## src/rtl/reaction_timer_if.sv

```systemverilog
// Signal bundle between the reaction-time controller and its neighbours.
// With REACTION_TIMER_STATS_EN defined it also carries best_ms/avg_ms.
interface reaction_timer_if #(
  parameter int W = 14
);
  logic         tick_1ms;
  logic         start_pulse;
  logic         delay_pulse;
  logic         resp_pulse;
  logic         stim_led;
  logic [W-1:0] reaction_ms;
  logic         result_valid;
  logic         false_start;
  logic         timeout;
  logic         busy;
`ifdef REACTION_TIMER_STATS_EN
  logic [W-1:0] best_ms;
  logic [W-1:0] avg_ms;

  modport master (
    output tick_1ms, start_pulse, delay_pulse, resp_pulse,
    input  stim_led, reaction_ms, result_valid, false_start, timeout, busy,
    input  best_ms, avg_ms
  );
  modport slave (
    input  tick_1ms, start_pulse, delay_pulse, resp_pulse,
    output stim_led, reaction_ms, result_valid, false_start, timeout, busy,
    output best_ms, avg_ms
  );
`else
  modport master (
    output tick_1ms, start_pulse, delay_pulse, resp_pulse,
    input  stim_led, reaction_ms, result_valid, false_start, timeout, busy
  );
  modport slave (
    input  tick_1ms, start_pulse, delay_pulse, resp_pulse,
    output stim_led, reaction_ms, result_valid, false_start, timeout, busy
  );
`endif
endinterface

```

## src/rtl/reaction_timer.sv

```systemverilog
// Reaction-time controller: arm, light stimulus, count ms to response; flags false start/timeout.
// Latency: result_valid one cycle after resp_pulse; stats (REACTION_TIMER_STATS_EN) one cycle later.
// Backpressure: none, pulse inputs are consumed in the cycle they are sampled.
module reaction_timer #(
  parameter int W      = 14,
  parameter int MAX_MS = 9999,
  parameter int TRIALS = 4
) (
  input logic        clk,
  input logic        rst,
  reaction_timer_if.slave bus
);

  localparam logic [2:0] IDLE      = 3'd0;
  localparam logic [2:0] WAIT_STIM = 3'd1;
  localparam logic [2:0] MEASURE   = 3'd2;
  localparam logic [2:0] DONE      = 3'd3;
  localparam logic [2:0] FAULT     = 3'd4;

  localparam logic [W-1:0] MAX_V  = W'(MAX_MS);
  localparam logic [W-1:0] LAST_V = W'(MAX_MS - 1);

  if (TRIALS < 1 || (TRIALS & (TRIALS - 1)) != 0) begin : g_bad_trials
    $error("TRIALS must be a power of 2");
  end

  logic [2:0]   state;
  logic [W-1:0] count;
  logic [W-1:0] res_q;
  logic         valid_q;
  logic         fs_q;
  logic         to_q;

  always_ff @(posedge clk or negedge rst) begin
    if (!rst) begin
      state   <= IDLE;
      count   <= '0;
      res_q   <= '0;
      valid_q <= 1'b0;
      fs_q    <= 1'b0;
      to_q    <= 1'b0;
    end else begin
      valid_q <= 1'b0;
      case (state)
        IDLE: begin
          if (bus.start_pulse) begin
            state <= WAIT_STIM;
            count <= '0;
            fs_q  <= 1'b0;
            to_q  <= 1'b0;
          end
        end
        WAIT_STIM: begin
          // A response coinciding with stimulus onset is still a false start.
          if (bus.resp_pulse) begin
            state <= FAULT;
            fs_q  <= 1'b1;
          end else if (bus.delay_pulse) begin
            state <= MEASURE;
            count <= '0;
          end
        end
        MEASURE: begin
          if (bus.start_pulse) begin
            state <= WAIT_STIM;
            count <= '0;
          end else if (bus.resp_pulse) begin
            state   <= DONE;
            res_q   <= count;
            valid_q <= 1'b1;
          end else if (bus.tick_1ms) begin
            if (count == LAST_V) begin
              state <= FAULT;
              to_q  <= 1'b1;
              res_q <= MAX_V;
              count <= MAX_V;
            end else if (count < MAX_V) begin
              count <= count + 1'b1;
            end
          end
        end
        DONE, FAULT: begin
          if (bus.start_pulse) begin
            state <= WAIT_STIM;
            count <= '0;
            fs_q  <= 1'b0;
            to_q  <= 1'b0;
          end
        end
        default: state <= IDLE;
      endcase
    end
  end

  assign bus.stim_led     = (state == MEASURE);
  assign bus.busy         = (state == WAIT_STIM) || (state == MEASURE);
  assign bus.reaction_ms  = res_q;
  assign bus.result_valid = valid_q;
  assign bus.false_start  = fs_q;
  assign bus.timeout      = to_q;

`ifdef REACTION_TIMER_STATS_EN
  localparam int LG = $clog2(TRIALS);

  logic [W-1:0]    hist [TRIALS];
  logic [W+LG-1:0] sum_q;
  logic [W+LG-1:0] sum_nxt;
  logic [W-1:0]    best_q;
  logic [W-1:0]    avg_q;

  // Running sum: drop the oldest slot, add the newest result.
  always_comb begin
    sum_nxt = sum_q - (W+LG)'(hist[TRIALS-1]) + (W+LG)'(res_q);
  end

  always_ff @(posedge clk or negedge rst) begin
    if (!rst) begin
      for (int i = 0; i < TRIALS; i++) hist[i] <= '0;
      sum_q  <= '0;
      best_q <= MAX_V;
      avg_q  <= '0;
    end else if (valid_q) begin
      hist[0] <= res_q;
      for (int i = 1; i < TRIALS; i++) hist[i] <= hist[i-1];
      sum_q <= sum_nxt;
      avg_q <= sum_nxt[W+LG-1:LG];
      if (res_q < best_q) best_q <= res_q;
    end
  end

  assign bus.best_ms = best_q;
  assign bus.avg_ms  = avg_q;
`endif

endmodule

```

## src/flat_wrapper.sv

```systemverilog
// flat-port wrapper written by rule: the top's interface ports become plain ports
module reaction_timer_flat 
#(
  parameter int W      = 14,
  parameter int MAX_MS = 9999,
  parameter int TRIALS = 4
)
  (clk, rst, bus_tick_1ms, bus_start_pulse, bus_delay_pulse, bus_resp_pulse, bus_stim_led, bus_reaction_ms, bus_result_valid, bus_false_start, bus_timeout, bus_busy);
  reaction_timer_if #(.W(W)) bus_i ();
  input logic clk;
  input logic rst;
  input wire logic [$bits(bus_i.tick_1ms)-1:0] bus_tick_1ms;
  input wire logic [$bits(bus_i.start_pulse)-1:0] bus_start_pulse;
  input wire logic [$bits(bus_i.delay_pulse)-1:0] bus_delay_pulse;
  input wire logic [$bits(bus_i.resp_pulse)-1:0] bus_resp_pulse;
  output wire logic [$bits(bus_i.stim_led)-1:0] bus_stim_led;
  output wire logic [$bits(bus_i.reaction_ms)-1:0] bus_reaction_ms;
  output wire logic [$bits(bus_i.result_valid)-1:0] bus_result_valid;
  output wire logic [$bits(bus_i.false_start)-1:0] bus_false_start;
  output wire logic [$bits(bus_i.timeout)-1:0] bus_timeout;
  output wire logic [$bits(bus_i.busy)-1:0] bus_busy;
  assign bus_i.tick_1ms = bus_tick_1ms;
  assign bus_i.start_pulse = bus_start_pulse;
  assign bus_i.delay_pulse = bus_delay_pulse;
  assign bus_i.resp_pulse = bus_resp_pulse;
  assign bus_stim_led = bus_i.stim_led;
  assign bus_reaction_ms = bus_i.reaction_ms;
  assign bus_result_valid = bus_i.result_valid;
  assign bus_false_start = bus_i.false_start;
  assign bus_timeout = bus_i.timeout;
  assign bus_busy = bus_i.busy;
  reaction_timer #(.W(W), .MAX_MS(MAX_MS), .TRIALS(TRIALS)) u_core (.clk(clk), .rst(rst), .bus(bus_i));
endmodule
```

## config.mk

```make
export PLATFORM = asap7
export DESIGN_NAME = reaction_timer_flat
export DESIGN_NICKNAME = d
export VERILOG_FILES = /design/src/rtl/reaction_timer_if.sv /design/src/rtl/reaction_timer.sv /design/src/flat_wrapper.sv
export SDC_FILE = /design/constraint.sdc
export NUM_CORES = 1
export LEC_CHECK = 0
export ABC_AREA = 1
export BUFFER_PORTS_ARGS = -buffer_cell BUFx4_ASAP7_75t_R
export CAP_MARGIN = 20
export CORE_MARGIN = 1
export CORE_UTILIZATION = 44
export CORNER = WC
export CTS_BUF_LIST = BUFx16f_ASAP7_75t_R
export DETAILED_ROUTE_END_ITERATION = 6
export PLACE_DENSITY = 0.65
export SYNTH_ARGS = -nofsm -noshare
export SYNTH_HDL_FRONTEND = slang
export SYNTH_SLANG_ARGS = --single-unit
```

## constraint.sdc

```tcl
# times in ps, capacitances in fF
create_clock -name clk -period 580 [get_ports clk]
set_input_delay 116 -clock clk [delete_from_list [all_inputs] [get_ports clk]]
set_output_delay 116 -clock clk [all_outputs]
set_load 2 [all_outputs]
```

## asap7_excerpts/config.mk

```make
# Excerpt of asap7/config.mk
# The design's config.mk overrides what is set with ?=.
export DONT_USE_CELLS          = *x1p*_ASAP7* *xp*_ASAP7*
export DONT_USE_CELLS          += SDF* ICG*
export MIN_ROUTING_LAYER       ?= M2
export MIN_CLK_ROUTING_LAYER   ?= M4
export MAX_ROUTING_LAYER       ?= M7
```

## asap7_excerpts/tech.lef

```lef
# Excerpt of asap7/lef/asap7_tech_1x_201209.lef
LAYER M1
  TYPE ROUTING ;
  DIRECTION VERTICAL ;
  PITCH 0.036 ;
  WIDTH 0.018 ;
END M1
LAYER M2
  TYPE ROUTING ;
  DIRECTION HORIZONTAL ;
  WIDTH 0.018 ;
  PITCH 0.045 0.036 ;
END M2
LAYER M3
  TYPE ROUTING ;
  DIRECTION VERTICAL ;
  PITCH 0.036 ;
  WIDTH 0.018 ;
END M3
LAYER M4
  TYPE ROUTING ;
  DIRECTION HORIZONTAL ;
  PITCH 0.048 ;
  WIDTH 0.024 ;
END M4
LAYER M5
  TYPE ROUTING ;
  DIRECTION VERTICAL ;
  PITCH 0.048 ;
  WIDTH 0.024 ;
END M5
LAYER M6
  TYPE ROUTING ;
  DIRECTION HORIZONTAL ;
  PITCH 0.064 ;
  WIDTH 0.032 ;
END M6
LAYER M7
  TYPE ROUTING ;
  DIRECTION VERTICAL ;
  PITCH 0.064 ;
  WIDTH 0.032 ;
  TYPE ROUTING ;
  DIRECTION VERTICAL ;
END M7
# Excerpt of asap7/lef/asap7sc7p5t_28_R_1x_220121a.lef
SITE asap7sc7p5t
  CLASS CORE ;
  SIZE 0.054 BY 0.270 ;
END asap7sc7p5t
```

## asap7_excerpts/setRC.tcl

```tcl
# Excerpt of asap7/setRC.tcl
# Resistance in kohm and capacitance in fF, per um of wire. Final timing uses extracted values instead.
set_layer_rc -layer M2 -resistance 4.62311E-02 -capacitance 1.84542E-01
set_layer_rc -layer M3 -resistance 3.63251E-02 -capacitance 1.53955E-01
set_layer_rc -layer M4 -resistance 2.03083E-02 -capacitance 1.89434E-01
set_layer_rc -layer M5 -resistance 1.93005E-02 -capacitance 1.71593E-01
set_layer_rc -layer M6 -resistance 1.18619E-02 -capacitance 1.76146E-01
set_layer_rc -layer M7 -resistance 1.25311E-02 -capacitance 1.47030E-01
set_wire_rc -signal -resistance 3.23151E-02 -capacitance 1.73323E-01
set_wire_rc -clock -resistance 5.13971E-02 -capacitance 1.44549E-01
```

## asap7_excerpts/cells.lib

```liberty
/* Parts of the Liberty data used for synthesis and timing (excerpt, values as in the source). It
   holds, for a selection of cell families, the type with the most total area after synthesis of run
   1. Some cells of the worst setup path after synthesis of run 1 are included. Some of that path's
   arcs have their delay table, with only the index points near the path's slews and loads. Of an
   arc's conditions, only those that set its delay on the path are kept. All files have the units
   and conditions of the first. Everything else is left out. */
/* asap7/lib/NLDM/asap7sc7p5t_AO_RVT_SS_nldm_211120.lib.gz */
library (asap7sc7p5t_AO_RVT_SS_nldm_211120) {
  delay_model : table_lookup;
  capacitive_load_unit (1,ff);
  leakage_power_unit : "1pW";
  time_unit : "1ps";
  voltage_unit : "1V";
  input_threshold_pct_fall : 50;
  input_threshold_pct_rise : 50;
  nom_temperature : 100;
  nom_voltage : 0.63;
  output_threshold_pct_fall : 50;
  output_threshold_pct_rise : 50;
  slew_lower_threshold_pct_fall : 10;
  slew_lower_threshold_pct_rise : 10;
  slew_upper_threshold_pct_fall : 90;
  slew_upper_threshold_pct_rise : 90;
  operating_conditions (PVT_0P63V_100C) {
    process : 1;
    temperature : 100;
    voltage : 0.63;
  }
  lu_table_template (delay_template_7x7_x1) {
    variable_1 : input_net_transition;
    variable_2 : total_output_net_capacitance;
  }
  cell (AOI211x1_ASAP7_75t_R) {
    area : 0.17496;
    pin (Y) {
      direction : output;
      function : "(!A1 * !B * !C) + (!A2 * !B * !C)";
      max_capacitance : 46.08;
      timing () {
        related_pin : "B";
        timing_sense : negative_unate;
        timing_type : combinational;
        when : "(!A1 * A2 * !C)";
        cell_rise (delay_template_7x7_x1) {
          index_1 ("20, 40");
          index_2 ("0.72, 1.44, 2.88");
          values ( \
            "22.7881, 29.7859, 43.5676", \
            "26.772, 34.2965, 48.1468" \
          );
        }
      }
    }
    pin (A1) {
      direction : input;
      capacitance : 0.760731;
    }
    pin (A2) {
      direction : input;
      capacitance : 0.842862;
    }
    pin (B) {
      direction : input;
      capacitance : 0.820116;
    }
    pin (C) {
      direction : input;
      capacitance : 0.904409;
    }
  }
}
/* asap7/lib/NLDM/asap7sc7p5t_INVBUF_RVT_SS_nldm_220122.lib.gz */
library (asap7sc7p5t_INVBUF_RVT_SS_nldm_211120) {
  lu_table_template (delay_template_7x7_x1) {
    variable_1 : input_net_transition;
    variable_2 : total_output_net_capacitance;
  }
  cell (BUFx2_ASAP7_75t_R) {
    area : 0.0729;
    pin (Y) {
      direction : output;
      function : "A";
      max_capacitance : 92.16;
      timing () {
        related_pin : "A";
        timing_sense : positive_unate;
        timing_type : combinational;
        cell_rise (delay_template_7x7_x1) {
          index_1 ("40, 80");
          index_2 ("2.88, 5.76, 11.52, 23.04");
          values ( \
            "41.9959, 51.6744, 70.2806, 107.291", \
            "52.3365, 62.1418, 80.8792, 117.768" \
          );
        }
      }
    }
    pin (A) {
      direction : input;
      capacitance : 0.5065;
    }
  }
}
/* asap7/lib/NLDM/asap7sc7p5t_OA_RVT_SS_nldm_211120.lib.gz */
library (asap7sc7p5t_OA_RVT_SS_nldm_211120) {
  cell (OAI21x1_ASAP7_75t_R) {
    area : 0.11664;
    leakage_power () {
      value : 1909.21;
    }
    pin (Y) {
      direction : output;
      function : "(!A1 * !A2) + (!B)";
      max_capacitance : 46.08;
    }
    pin (A1) {
      direction : input;
      capacitance : 1.02824;
    }
    pin (A2) {
      direction : input;
      capacitance : 0.874367;
    }
    pin (B) {
      direction : input;
      capacitance : 1.16756;
    }
  }
}
/* asap7/lib/NLDM/asap7sc7p5t_SEQ_RVT_SS_nldm_220123.lib */
library (asap7sc7p5t_SEQ_RVT_SS_nldm_220123) {
  lu_table_template (delay_template_7x7) {
    variable_1 : input_net_transition;
    variable_2 : total_output_net_capacitance;
  }
  cell (DFFASRHQNx1_ASAP7_75t_R) {
    area : 0.37908;
    leakage_power () {
      value : 4004.39;
    }
    pin (QN) {
      direction : output;
      function : "IQN";
      max_capacitance : 46.08;
      timing () {
        related_pin : "CLK";
        timing_sense : non_unate;
        timing_type : rising_edge;
        cell_fall (delay_template_7x7) {
          index_1 ("5, 10");
          index_2 ("2.88, 5.76");
          values ( \
            "103.894, 124.444", \
            "105.75, 126.286" \
          );
        }
      }
    }
    pin (CLK) {
      direction : input;
      capacitance : 0.433982;
    }
    pin (D) {
      direction : input;
      capacitance : 0.527811;
    }
    pin (RESETN) {
      direction : input;
      capacitance : 0.704025;
    }
    pin (SETN) {
      direction : input;
      capacitance : 1.02641;
    }
    ff (IQN,IQNN) {
      clear : "!SETN";
      clocked_on : "CLK";
      next_state : "!D";
      preset : "!RESETN";
    }
  }
}
/* asap7/lib/NLDM/asap7sc7p5t_SIMPLE_RVT_SS_nldm_211120.lib.gz */
library (asap7sc7p5t_SIMPLE_RVT_SS_nldm_211120) {
  lu_table_template (delay_template_7x7_x1) {
    variable_1 : input_net_transition;
    variable_2 : total_output_net_capacitance;
  }
  cell (NAND2x1_ASAP7_75t_R) {
    area : 0.08748;
    leakage_power () {
      value : 1019.9;
    }
    pin (Y) {
      direction : output;
      function : "(!A) + (!B)";
      max_capacitance : 46.08;
      timing () {
        related_pin : "B";
        timing_sense : negative_unate;
        timing_type : combinational;
        cell_rise (delay_template_7x7_x1) {
          index_1 ("10, 20, 40");
          index_2 ("2.88, 5.76, 11.52");
          values ( \
            "28.3629, 46.9443, 83.8282", \
            "31.8669, 50.5575, 87.4359", \
            "39.2225, 57.8283, 94.6082" \
          );
        }
      }
    }
    pin (A) {
      direction : input;
      capacitance : 0.924899;
    }
    pin (B) {
      direction : input;
      capacitance : 0.924444;
    }
  }
}
```

### Cells and area after synthesis of run 1, for the excerpt's cell types

Instances and area
* DFFASRHQNx1: count 34, area 12.889 um2
* OAI21x1: count 41, area 4.782 um2
* NAND2x1: count 43, area 3.762 um2
* BUFx2: count 4, area 0.292 um2
* AOI211x1: count 1, area 0.175 um2
* types not in the excerpt (20): count 141, area 12.830 um2
* total: count 264, area 34.730 um2

### Worst setup path after synthesis of run 1, arc by arc

No wires, ideal clock.

* kind: register to register
* launch clock arrival: 0.0 ps

Arcs
* DFFASRHQNx1: arc CLK->QN, transitions rise->fall, input transition 0.0 ps, fanout 5, load capacitance 5.19 fF, cell delay 118.5 ps
* INVx1: arc A->Y, transitions fall->rise, input transition 81.7 ps, fanout 3, load capacitance 2.64 fF, cell delay 48.0 ps
* NAND2x1: arc B->Y, transitions rise->fall, input transition 57.8 ps, fanout 3, load capacitance 2.66 fF, cell delay 33.5 ps
* AOI211x1: arc B->Y, transitions fall->rise, input transition 39.3 ps, fanout 1, load capacitance 0.91 fF, cell delay 28.6 ps
* NOR2x1: arc A->Y, transitions rise->fall, input transition 45.7 ps, fanout 2, load capacitance 1.41 fF, cell delay 29.7 ps
* NAND2x1: arc B->Y, transitions fall->rise, input transition 29.2 ps, fanout 5, load capacitance 4.00 fF, cell delay 42.5 ps
* BUFx2: arc A->Y, transitions rise->rise, input transition 68.4 ps, fanout 10, load capacitance 8.74 fF, cell delay 68.8 ps
* OAI21x1: arc A2->Y, transitions rise->fall, input transition 67.9 ps, fanout 1, load capacitance 1.17 fF, cell delay 25.8 ps
* OAI21x1: arc B->Y, transitions fall->rise, input transition 32.6 ps, fanout 1, load capacitance 0.53 fF, cell delay 14.8 ps

* arrival time: 410.2 ps
* data required time: 543.4 ps
* path slack: 133.2 ps

==> results of run 1 <==
==> cell usage after synthesis <==
library cell	number	area, um2
NAND2x2	2	0.292
NOR2x2	1	0.146
AOI211x1	1	0.175
NOR3x1	4	0.642
BUFx2	4	0.292
INVx3	2	0.146
AND2x2	6	0.525
AOI22x1	8	1.17
NAND2x1	43	3.76
OA21x2	1	0.102
TIEHIx1	1	0.0437
OAI21x1	41	4.78
BUFx3	2	0.175
XOR2x2	4	0.642
OR4x1	1	0.102
AOI21x1	11	1.28
DFFASRHQNx1	34	12.9
INVx1	45	1.97
AND3x1	6	0.525
BUFx12f	1	0.262
AO21x1	10	0.875
NOR2x1	24	2.10
OR3x1	3	0.262
NAND3x2	1	0.292
NAND3x1	8	1.28
==> per-stage QoR <==
| stage | instances | area [um2] | power [mW] | hold slack, ps |
|---|---|---|---|---|
| 2_1_floorplan | 297 | 36.2 | 0.140 | 79.6 |
| 4_1_cts | 391 | 42.0 | 0.234 | 83.4 |
| 3_5_place_dp | 383 | 40.1 | 0.161 | 83.3 |
| 6_report | 391 | 42.0 | 0.233 | 81.2 |
| 3_3_place_gp | 383 | 40.1 | 0.160 | 82.8 |
| 5_1_grt | 391 | 42.0 | 0.242 | 87.4 |
==> logic make-up (layout without fill, tap and decap cells) <==
logic type,Yosys count,in the layout,share of synthesized area (%)
AND/OR/NAND/NOR,99,99,28.6
other,1,34,0.126
XOR/XNOR,4,4,1.85
flip-flops,34,34,37.1
buffers and inverters,54,84,8.19
AO/OA/AOI/OAI,72,72,24.1
==> critical path, stage by stage (launching register included) <==
cell	delay, ps
DFFASRHQNx1	111
INVx3	38
NAND3x2	46
NOR2x2	54
INVx3	29
AOI21x1	49
NAND2x2	41
NAND2x2	55
OAI21x1	35
==> placed cells by master (no fill, tap or decap) <==
cell,Yosys,layout
OA21x2,1,1
AOI22x1,8,8
AND2x2,6,6
BUFx16f,0,5
NAND3x2,1,1
NOR2x1,24,24
DFFASRHQNx1,34,34
INVx3,2,3
NOR3x1,4,4
NOR2x2,1,1
AO21x1,10,10
AOI211x1,1,1
XOR2x2,4,4
INVx4,0,2
TIEHIx1,1,34
BUFx2,4,5
NAND3x1,8,8
BUFx4,0,24
AND3x1,6,6
INVx1,45,45
AOI21x1,11,11
OR3x1,3,3
NAND2x1,43,43
OR4x1,1,1
OAI21x1,41,41
NAND2x2,2,2
==> final cells by class <==
class	count	area [um2]
Inverter	47	2.11
Clock buffer	5	1.60
Sequential cell	34	12.9
Multi-Input combinational cell	175	19.0
Clock inverter	3	0.248
Timing Repair Buffer	29	2.81
Tap cell	64	1.87
Tie cell	34	1.49
Fill cell	444	34.5
==> flip-flops by register name (all words and copies together) (netlist names) <==
register	cells
u_core.bus.false_start	1
u_core.bus.reaction_ms	14
u_core.bus.result_valid	1
u_core.bus.timeout	1
u_core.count	14
u_core.state	3
==> worst max path at each step <==
stage,slack [ps],cells past startpoint,to,from
5_1_grt,58,8,u_core.count[3],u_core.state[1]
3_3_place_gp,82,8,u_core.count[3],u_core.state[1]
3_5_place_dp,79,8,u_core.count[6],u_core.state[1]
2_1_floorplan,133,8,u_core.count[2],u_core.state[0]
4_1_cts,78,8,u_core.count[3],u_core.state[1]
6_report,80,8,u_core.count[3],u_core.state[1]
==> per-layer routing <==
metal,share of wire (%),track usage [%],vias to the layer above,routed length (um)
M7,0,0,-,0
M6,0,0,0,0
M4,5.8,1.54,19,38
M5,2.5,2.15,0,16
M2,43,17.2,1327,279
M3,49,13.4,110,318
M1,-,-,930,-
==> power by group through the flow <==
stage,clock network (mW),logic (mW),registers [mW]
finish,0.0733,0.0959,0.0635
global route,0.0758,0.102,0.0644
CTS,0.0741,0.0968,0.0636
detailed placement,0,0.0966,0.0642
global placement,0,0.0963,0.0641
floorplan,0,0.0777,0.0627
==> impl_metrics.tcl, run 1 <==
set metrics [dict create \
    critPathMaxFanout 14 \
    period_needed_ps 500 \
    cts_tree "done" \
    min_path_type "input pin to async pin" \
    yosys_warnings 1 \
    cts_setup_buffers 0 \
    rsz0062_at_grt "false" \
    setup_viol 0 \
    r2r_end "u_core.count[3]" \
    pwr-share-clk_pct 31.5 \
    dieWidth_um 10.9 \
    ff2ff_path_depth 8 \
    port_buffers 24 \
    powerDensity_nw_per_um2 5540 \
    preCtsSetupSlack_ps 78.6 \
    dieArea_um2 118 \
    initial_utilization_pct 45.4 \
    skew_ps 3.63 \
    htreeDepth 2 \
    io_pins 25 \
    diodes 0 \
    drive_gt1_share_pct 16.5 \
    cts_resized 0 \
    postLayoutCoreUtil_pct 54.9 \
    clock_latency_ps 56 \
    wl_per_cell_um 1.67 \
    ys_ff_latch 34 \
    clock_sink_count 34 \
    vias_per_cell 6.10 \
    critPathCaptureType "flip-flop" \
    seq_power_share_pct 27.3 \
    core_region_area_um2 76.5 \
    dp_hpwl_um 504 \
    cp.arrival_ps 519 \
    detail_route.iter0.violations 34 \
    setup_ws_ps 79.7 \
    cellLeakagePower_nw 437 \
    overflow 0 \
    nNetsFinal 332 \
    power_frac_comb_pct 41.2 \
    ant_nets 0 \
    grt_max_degree 35 \
    max_freq_ghz 2.00 \
    drtPass1Iterations 2 \
    synth_cell_types 25 \
    switching_share_pct 41.0 \
    cts_buffer_depth 2 \
    cts_buffers 5 \
    ff2ff_setup_slack_ps 80 \
    max_slew_margin_pct 41.9 \
    crit_type "flip-flop to flip-flop" \
    syn_area_per_cell_um2 0.132 \
    cts_root_buf "BUFx16f" \
    gp_congestion 0.582 \
    synth_cells 264 \
    startpoint_type "flip-flop" \
    p_int_mw 0.137 \
    tightest_slew_ps 186 \
    drc 0 \
    wirelength_um 653 \
    status "finished, final reports clean" \
    cp_data_required_time_ps 599 \
    vdd_drop_max_uv 1840 \
    track_usage_pct 7.02 \
    drv_cap 0 \
    netlist_area_um2 34.7 \
    rr_startpoint "u_core.state[1]" \
    power.switching_mw 0.0954 \
    area_delta_synth_final_pct 20.9 \
    grt_pass1_wl_um 1070 \
    fin_crit_sh_pct 86.3 \
    seq_area_frac_synth_pct 37.1 \
    clk_pin_slew_ps 15 \
    first_global_vias 2143 \
    cts_hold_buf 0 \
    tns_ps 0 \
    dr_total_vias 2386 \
    final_max_slew_viol_count 0 \
    hold_violations 0 \
    rows 32 \
    die_h_um 10.9 \
]
Power figures use the tool's default switching activity.
==> run 2, diff against run 1 <==
ABC_AREA = 0   (was 1)
CORE_ASPECT_RATIO = 1.75   (was unset)
==> run 2 against run 1 <==
Effect of this change: register-to-register slack worse by 15 ps; critical path depth down 2; critical endpoint is now u_core.count[9]; combinational power up 18%.
==> impl_metrics.tcl, run 2 <==
set metrics [dict create \
    rows 39 \
    gp_congestion 0.548 \
    r2r_end "u_core.count[9]" \
    netlist_area_um2 29.6 \
    crit_end "u_core.count[9]" \
    place_area_um2 34.7 \
    critPathTopFamily "simple AND/OR/NAND/NOR gates" \
    setup_ws_ps 64.4 \
    critPathBufInv 0 \
    cp_data_required_time_ps 599 \
    dr_total_vias 2073 \
    cellLeakagePower_nw 376 \
    grt_pass1_wl_um 942 \
    tns_ps 0 \
    setup_viol 0 \
    async_flop_share_pct 100 \
    synth_area_leaders "DFFASRHQNx1, INVx1, AOI21x1, OAI21x1, OA22x2" \
    preCtsSetupSlack_ps 63.6 \
    detail_route.iter0.violations 88 \
    diodes 0 \
    ant_nets 0 \
    slowest_stage "DFFASRHQNx1" \
    ff2ff_path_depth 6 \
    wl_per_cell_um 1.64 \
    layout.cells.most_common_list "INVx1, DFFASRHQNx1, TIEHIx1" \
    grt_max_degree 35 \
    yosys-top-cells-count "INVx1, DFFASRHQNx1" \
    hold_violations 0 \
    tightest_slew_ps 137 \
    critPathCaptureType "flip-flop" \
    worst-path-stages 6 \
    dieWidth_um 8.20 \
    worstSetupStartpoint "u_core.count[7]" \
    cts_tree "done" \
    syn_area_per_cell_um2 0.138 \
    ys.flop_type "DFFASRHQNx1" \
    die_h_um 12.8 \
    core_region_area_um2 64.8 \
    max_slew_margin_pct 57.3 \
    critPathMaxFanout 15 \
    skew_ps 2.89 \
    track_usage_pct 7.19 \
    ys_ff_latch 34 \
    min_path_type "input pin to async pin" \
    cts_resized 0 \
    synth_top_area_share_pct 43.6 \
    drtPass1Iterations 4 \
    port_buffers 24 \
    area_delta_synth_final_pct 23.6 \
    cts_buffers 5 \
    overflow 0 \
    dieArea_um2 105 \
    cp.arrival_ps 534 \
    dp_hpwl_um 446 \
    final_common_cell "INVx1" \
    path_cells "AND4x1, AND5x1, AO21x2, OA211x2, NAND2x1, OAI22x1" \
    fin_crit_sh_pct 88.9 \
    drive_gt1_share_pct 27.5 \
    drc 0 \
    clock_sink_count 34 \
    clock_latency_ps 55 \
    rr_startpoint "u_core.count[7]" \
    seq_area_frac_synth_pct 43.6 \
    drv_cap 0 \
    io_pins 25 \
    period_needed_ps 516 \
    htreeDepth 2 \
    final_max_slew_viol_count 0 \
    cts_setup_buffers 0 \
    clk_pin_slew_ps 15 \
    synth.most_common_cell "INVx1" \
    nNetsFinal 278 \
    startpoint_type "flip-flop" \
    powerDensity_nw_per_um2 6930 \
    postLayoutCoreUtil_pct 56.3 \
    yosys_warnings 1 \
    first_global_vias 1952 \
    wirelength_um 574 \
    max_freq_ghz 1.94 \
    vdd_drop_max_uv 1580 \
    crit_type "flip-flop to flip-flop" \
    synth_cells 214 \
    cts_buffer_depth 2 \
    stdcell_area_um2 36.5 \
    yosysTopAreaCell "DFFASRHQNx1" \
    vias_per_cell 5.91 \
    cts_root_buf "BUFx16f" \
    status "finished, final reports clean" \
    critPathMaxStageDelay_ps 97 \
    cts_hold_buf 0 \
    initial_utilization_pct 45.6 \
    ff2ff_setup_slack_ps 64 \
    rsz0062_at_grt "false" \
    synth_cell_types 33 \
]
run 2: cell count changes in the layout (fill, tap and decap cells not counted), sizes merged, moves of 8 or more:
cell and change:
INV -8, NAND2 -35, NAND3 -8, NOR2 -15, OA21 +8, OAI21 -31
run 2: cell type report:
| class | instances | area, um2 |
|---|---|---|
| tie | 34 | 1.49 |
| fill | 372 | 28.3 |
| inverter | 39 | 1.76 |
| sequential | 34 | 12.9 |
| clock buffer | 5 | 1.60 |
| tap | 78 | 2.27 |
| timing repair buffer | 33 | 3.11 |
| clock inverter | 3 | 0.204 |
| multi-input combinational | 125 | 13.2 |
run 2: worst reg2reg max path: stages (launching register included):
cell and delay, ps:
DFFASRHQNx1 97, AND4x1 64, AND5x1 77, AO21x2 51
OA211x2 92, NAND2x1 65, OAI22x1 35
run 2: how the worst min path moves through the flow:
stage / start / to / slack (ps) / cells after the start
6_report: rst / u_core.bus.result_valid / 84 / 1
4_1_cts: u_core.bus.reaction_ms[4] / u_core.bus.reaction_ms[4] / 86 / 1
5_1_grt: rst / u_core.count[12] / 89 / 1
2_1_floorplan: u_core.bus.reaction_ms[4] / u_core.bus.reaction_ms[4] / 81 / 1
3_5_place_dp: u_core.bus.reaction_ms[4] / u_core.bus.reaction_ms[4] / 85 / 1
3_3_place_gp: u_core.bus.reaction_ms[4] / u_core.bus.reaction_ms[4] / 85 / 1
run 2: logic make-up (layout without fill, tap and decap cells):
group	count (synthesis)	count (layout)	synth area share (%)
flops	34	34	43.6
buf+inv	54	80	11.6
other cells	1	34	0.148
compound gates	64	64	25.0
simple gates	61	61	19.6
run 2: per-layer routing:
layer  global-route usage (%)  up-vias  wire length [um]
M3                       16.2       82               327
M7                          0        -                 0
M4                       2.56       22                41
M2                       13.2     1155               185
M1                          -      814                 -
M5                       2.96        0                19
M6                          0        0                 0
run 2: power by group:
part	leakage (nW)	internal (mW)	total, mW	switching, mW
clock network	38.2	0.0477	0.0709	0.0232
registers	69.2	0.0597	0.0693	0.00950
logic	268	0.0556	0.113	0.0570
total	376	0.163	0.253	0.0897
run 2: through the flow:
| stage | instances | hold slack, ps | power (mW) |
|---|---|---|---|
| after floorplan | 247 | 81.3 | 0.166 |
| after global placement | 343 | 85.3 | 0.184 |
| after detailed placement | 343 | 84.9 | 0.184 |
| after CTS | 351 | 85.8 | 0.255 |
| after global routing | 351 | 89.4 | 0.264 |
| final | 351 | 84.5 | 0.253 |
==> run 3, diff against run 2 <==
CORE_UTILIZATION = 36   (was 44)
PLACE_DENSITY = 0.56   (was 0.65)
==> run 3 against run 2 <==
Effect of this change: hold slack better by 0.95 ps; die area is 18% higher; critical path type unchanged; core utilization is 11 points lower; routed wire length is 5.9% higher.
==> impl_metrics.tcl, run 3 (synthesis results as in run 2) <==
set metrics [dict create \
    vias_per_cell 5.86 \
    tns_ps 0 \
    clk_pin_slew_ps 15 \
    status "finished, final reports clean" \
    hold_violations 0 \
    layout.cells.most_common_list "INVx1, DFFASRHQNx1, TIEHIx1" \
    hold_start "u_core.bus.reaction_ms[4]" \
    cts_tree "done" \
    clock_latency_ps 56 \
    grt_pass1_wl_um 979 \
    setup_viol 0 \
    die_h_um 14.0 \
    hold_ws_ps 85.4 \
    grt_max_degree 35 \
    max_slew_margin_pct 50.5 \
    m4_length_um 32 \
    initial_utilization_pct 36.6 \
    wirelength_um 608 \
    area_delta_synth_final_pct 24.5 \
    drv_cap 0 \
    wl_per_cell_um 1.68 \
    vdd_drop_max_uv 2010 \
    htreeDepth 2 \
    cts_hold_buf 0 \
    wl_m2_um 185 \
    drtPass1Iterations 2 \
    gp_congestion 0.525 \
    min_path_type "flip-flop to flip-flop" \
    cellLeakagePower_nw 376 \
    diodes 0 \
    cp.arrival_ps 532 \
    skew_ps 3.60 \
    rows 44 \
    ff2ff_setup_slack_ps 65 \
    dr_total_vias 2115 \
    cts_resized 0 \
    critPathCaptureType "flip-flop" \
    cts_buffers 5 \
    first_global_vias 2053 \
    cts_setup_buffers 0 \
    cts_buffer_depth 2 \
    tightest_slew_ps 158 \
    cts_root_buf "BUFx16f" \
    core_region_area_um2 80.8 \
    ant_nets 0 \
    startpoint_type "flip-flop" \
    final_common_cell "INVx1" \
    max_freq_ghz 1.94 \
    detail_route.iter0.violations 44 \
    cp_data_required_time_ps 598 \
    overflow 0 \
    port_buffers 24 \
    dieWidth_um 8.85 \
    rsz0062_at_grt "false" \
    drc 0 \
    whs_endpoint "u_core.bus.reaction_ms[4]" \
    r2r_end "u_core.count[9]" \
    fin_crit_sh_pct 88.7 \
    final_max_slew_viol_count 0 \
    dp_hpwl_um 481 \
    m3_length_um 370 \
    whs_path_depth 1 \
    ff2ff_path_depth 6 \
    drive_gt1_share_pct 27.5 \
    nNetsFinal 278 \
    io_pins 25 \
    rr_startpoint "u_core.count[7]" \
    critPathMaxFanout 15 \
    track_usage_pct 6.41 \
    period_needed_ps 515 \
    crit_type "flip-flop to flip-flop" \
    clock_sink_count 34 \
    powerDensity_nw_per_um2 6880 \
    dieArea_um2 124 \
]
## run 3: cell count changes in the layout (fill, tap and decap cells not counted)
| cell | delta |
|---|---|
| INVx2 | +1 |
| INVx4 | -1 |
## run 3: worst max path at each step
stage,startpoint,to,slack (ps)
after floorplan,u_core.state[2],u_core.count[10],111
after global placement,bus_resp_pulse,u_core.count[9],71
after detailed placement,bus_resp_pulse,u_core.count[9],65
after CTS,u_core.count[7],u_core.count[9],65
after global routing,u_core.count[7],u_core.count[9],45
final,u_core.count[7],u_core.count[9],65
## run 3: power by group
group	internal, mW	switching (mW)	total [mW]
clock network	0.0474	0.0228	0.0702
registers	0.0597	0.00897	0.0688
logic	0.0554	0.0582	0.114
## run 3: layout make-up
type | instances | area [um2]
Multi-Input combinational cell | 125 | 13.2
Tie cell | 34 | 1.49
Clock buffer | 5 | 1.60
Fill cell | 445 | 44.0
Inverter | 39 | 1.76
Sequential cell | 34 | 12.9
Clock inverter | 3 | 0.175
Tap cell | 88 | 2.57
Timing Repair Buffer | 33 | 3.11
## run 3: routing by layer
metal / track usage, % / share of wire [%]
M2: 10.8 / 30
M3: 15.4 / 61
M4: 1.65 / 5.3
M5: 2.73 / 3.3
M6: 0 / 0
M7: 0 / 0
## run 3: worst max-delay path: stages (launching register included)
cell and delay (ps):
DFFASRHQNx1 99, AND4x1 61, AND5x1 75, AO21x2 51
OA211x2 90, NAND2x1 62, OAI22x1 35
## run 3: through the flow
stage	std cells	cell area [um2]	total power, mW	setup WS, ps	util, %
5_1_grt	361	36.8	0.262	44.8	45.5
3_3_place_gp	353	35.0	0.184	71.0	43.3
3_5_place_dp	353	35.0	0.184	65.2	43.3
6_report	361	36.8	0.253	65.3	45.5
4_1_cts	361	36.8	0.255	65.0	45.5
2_1_floorplan	247	31.0	0.166	111	-
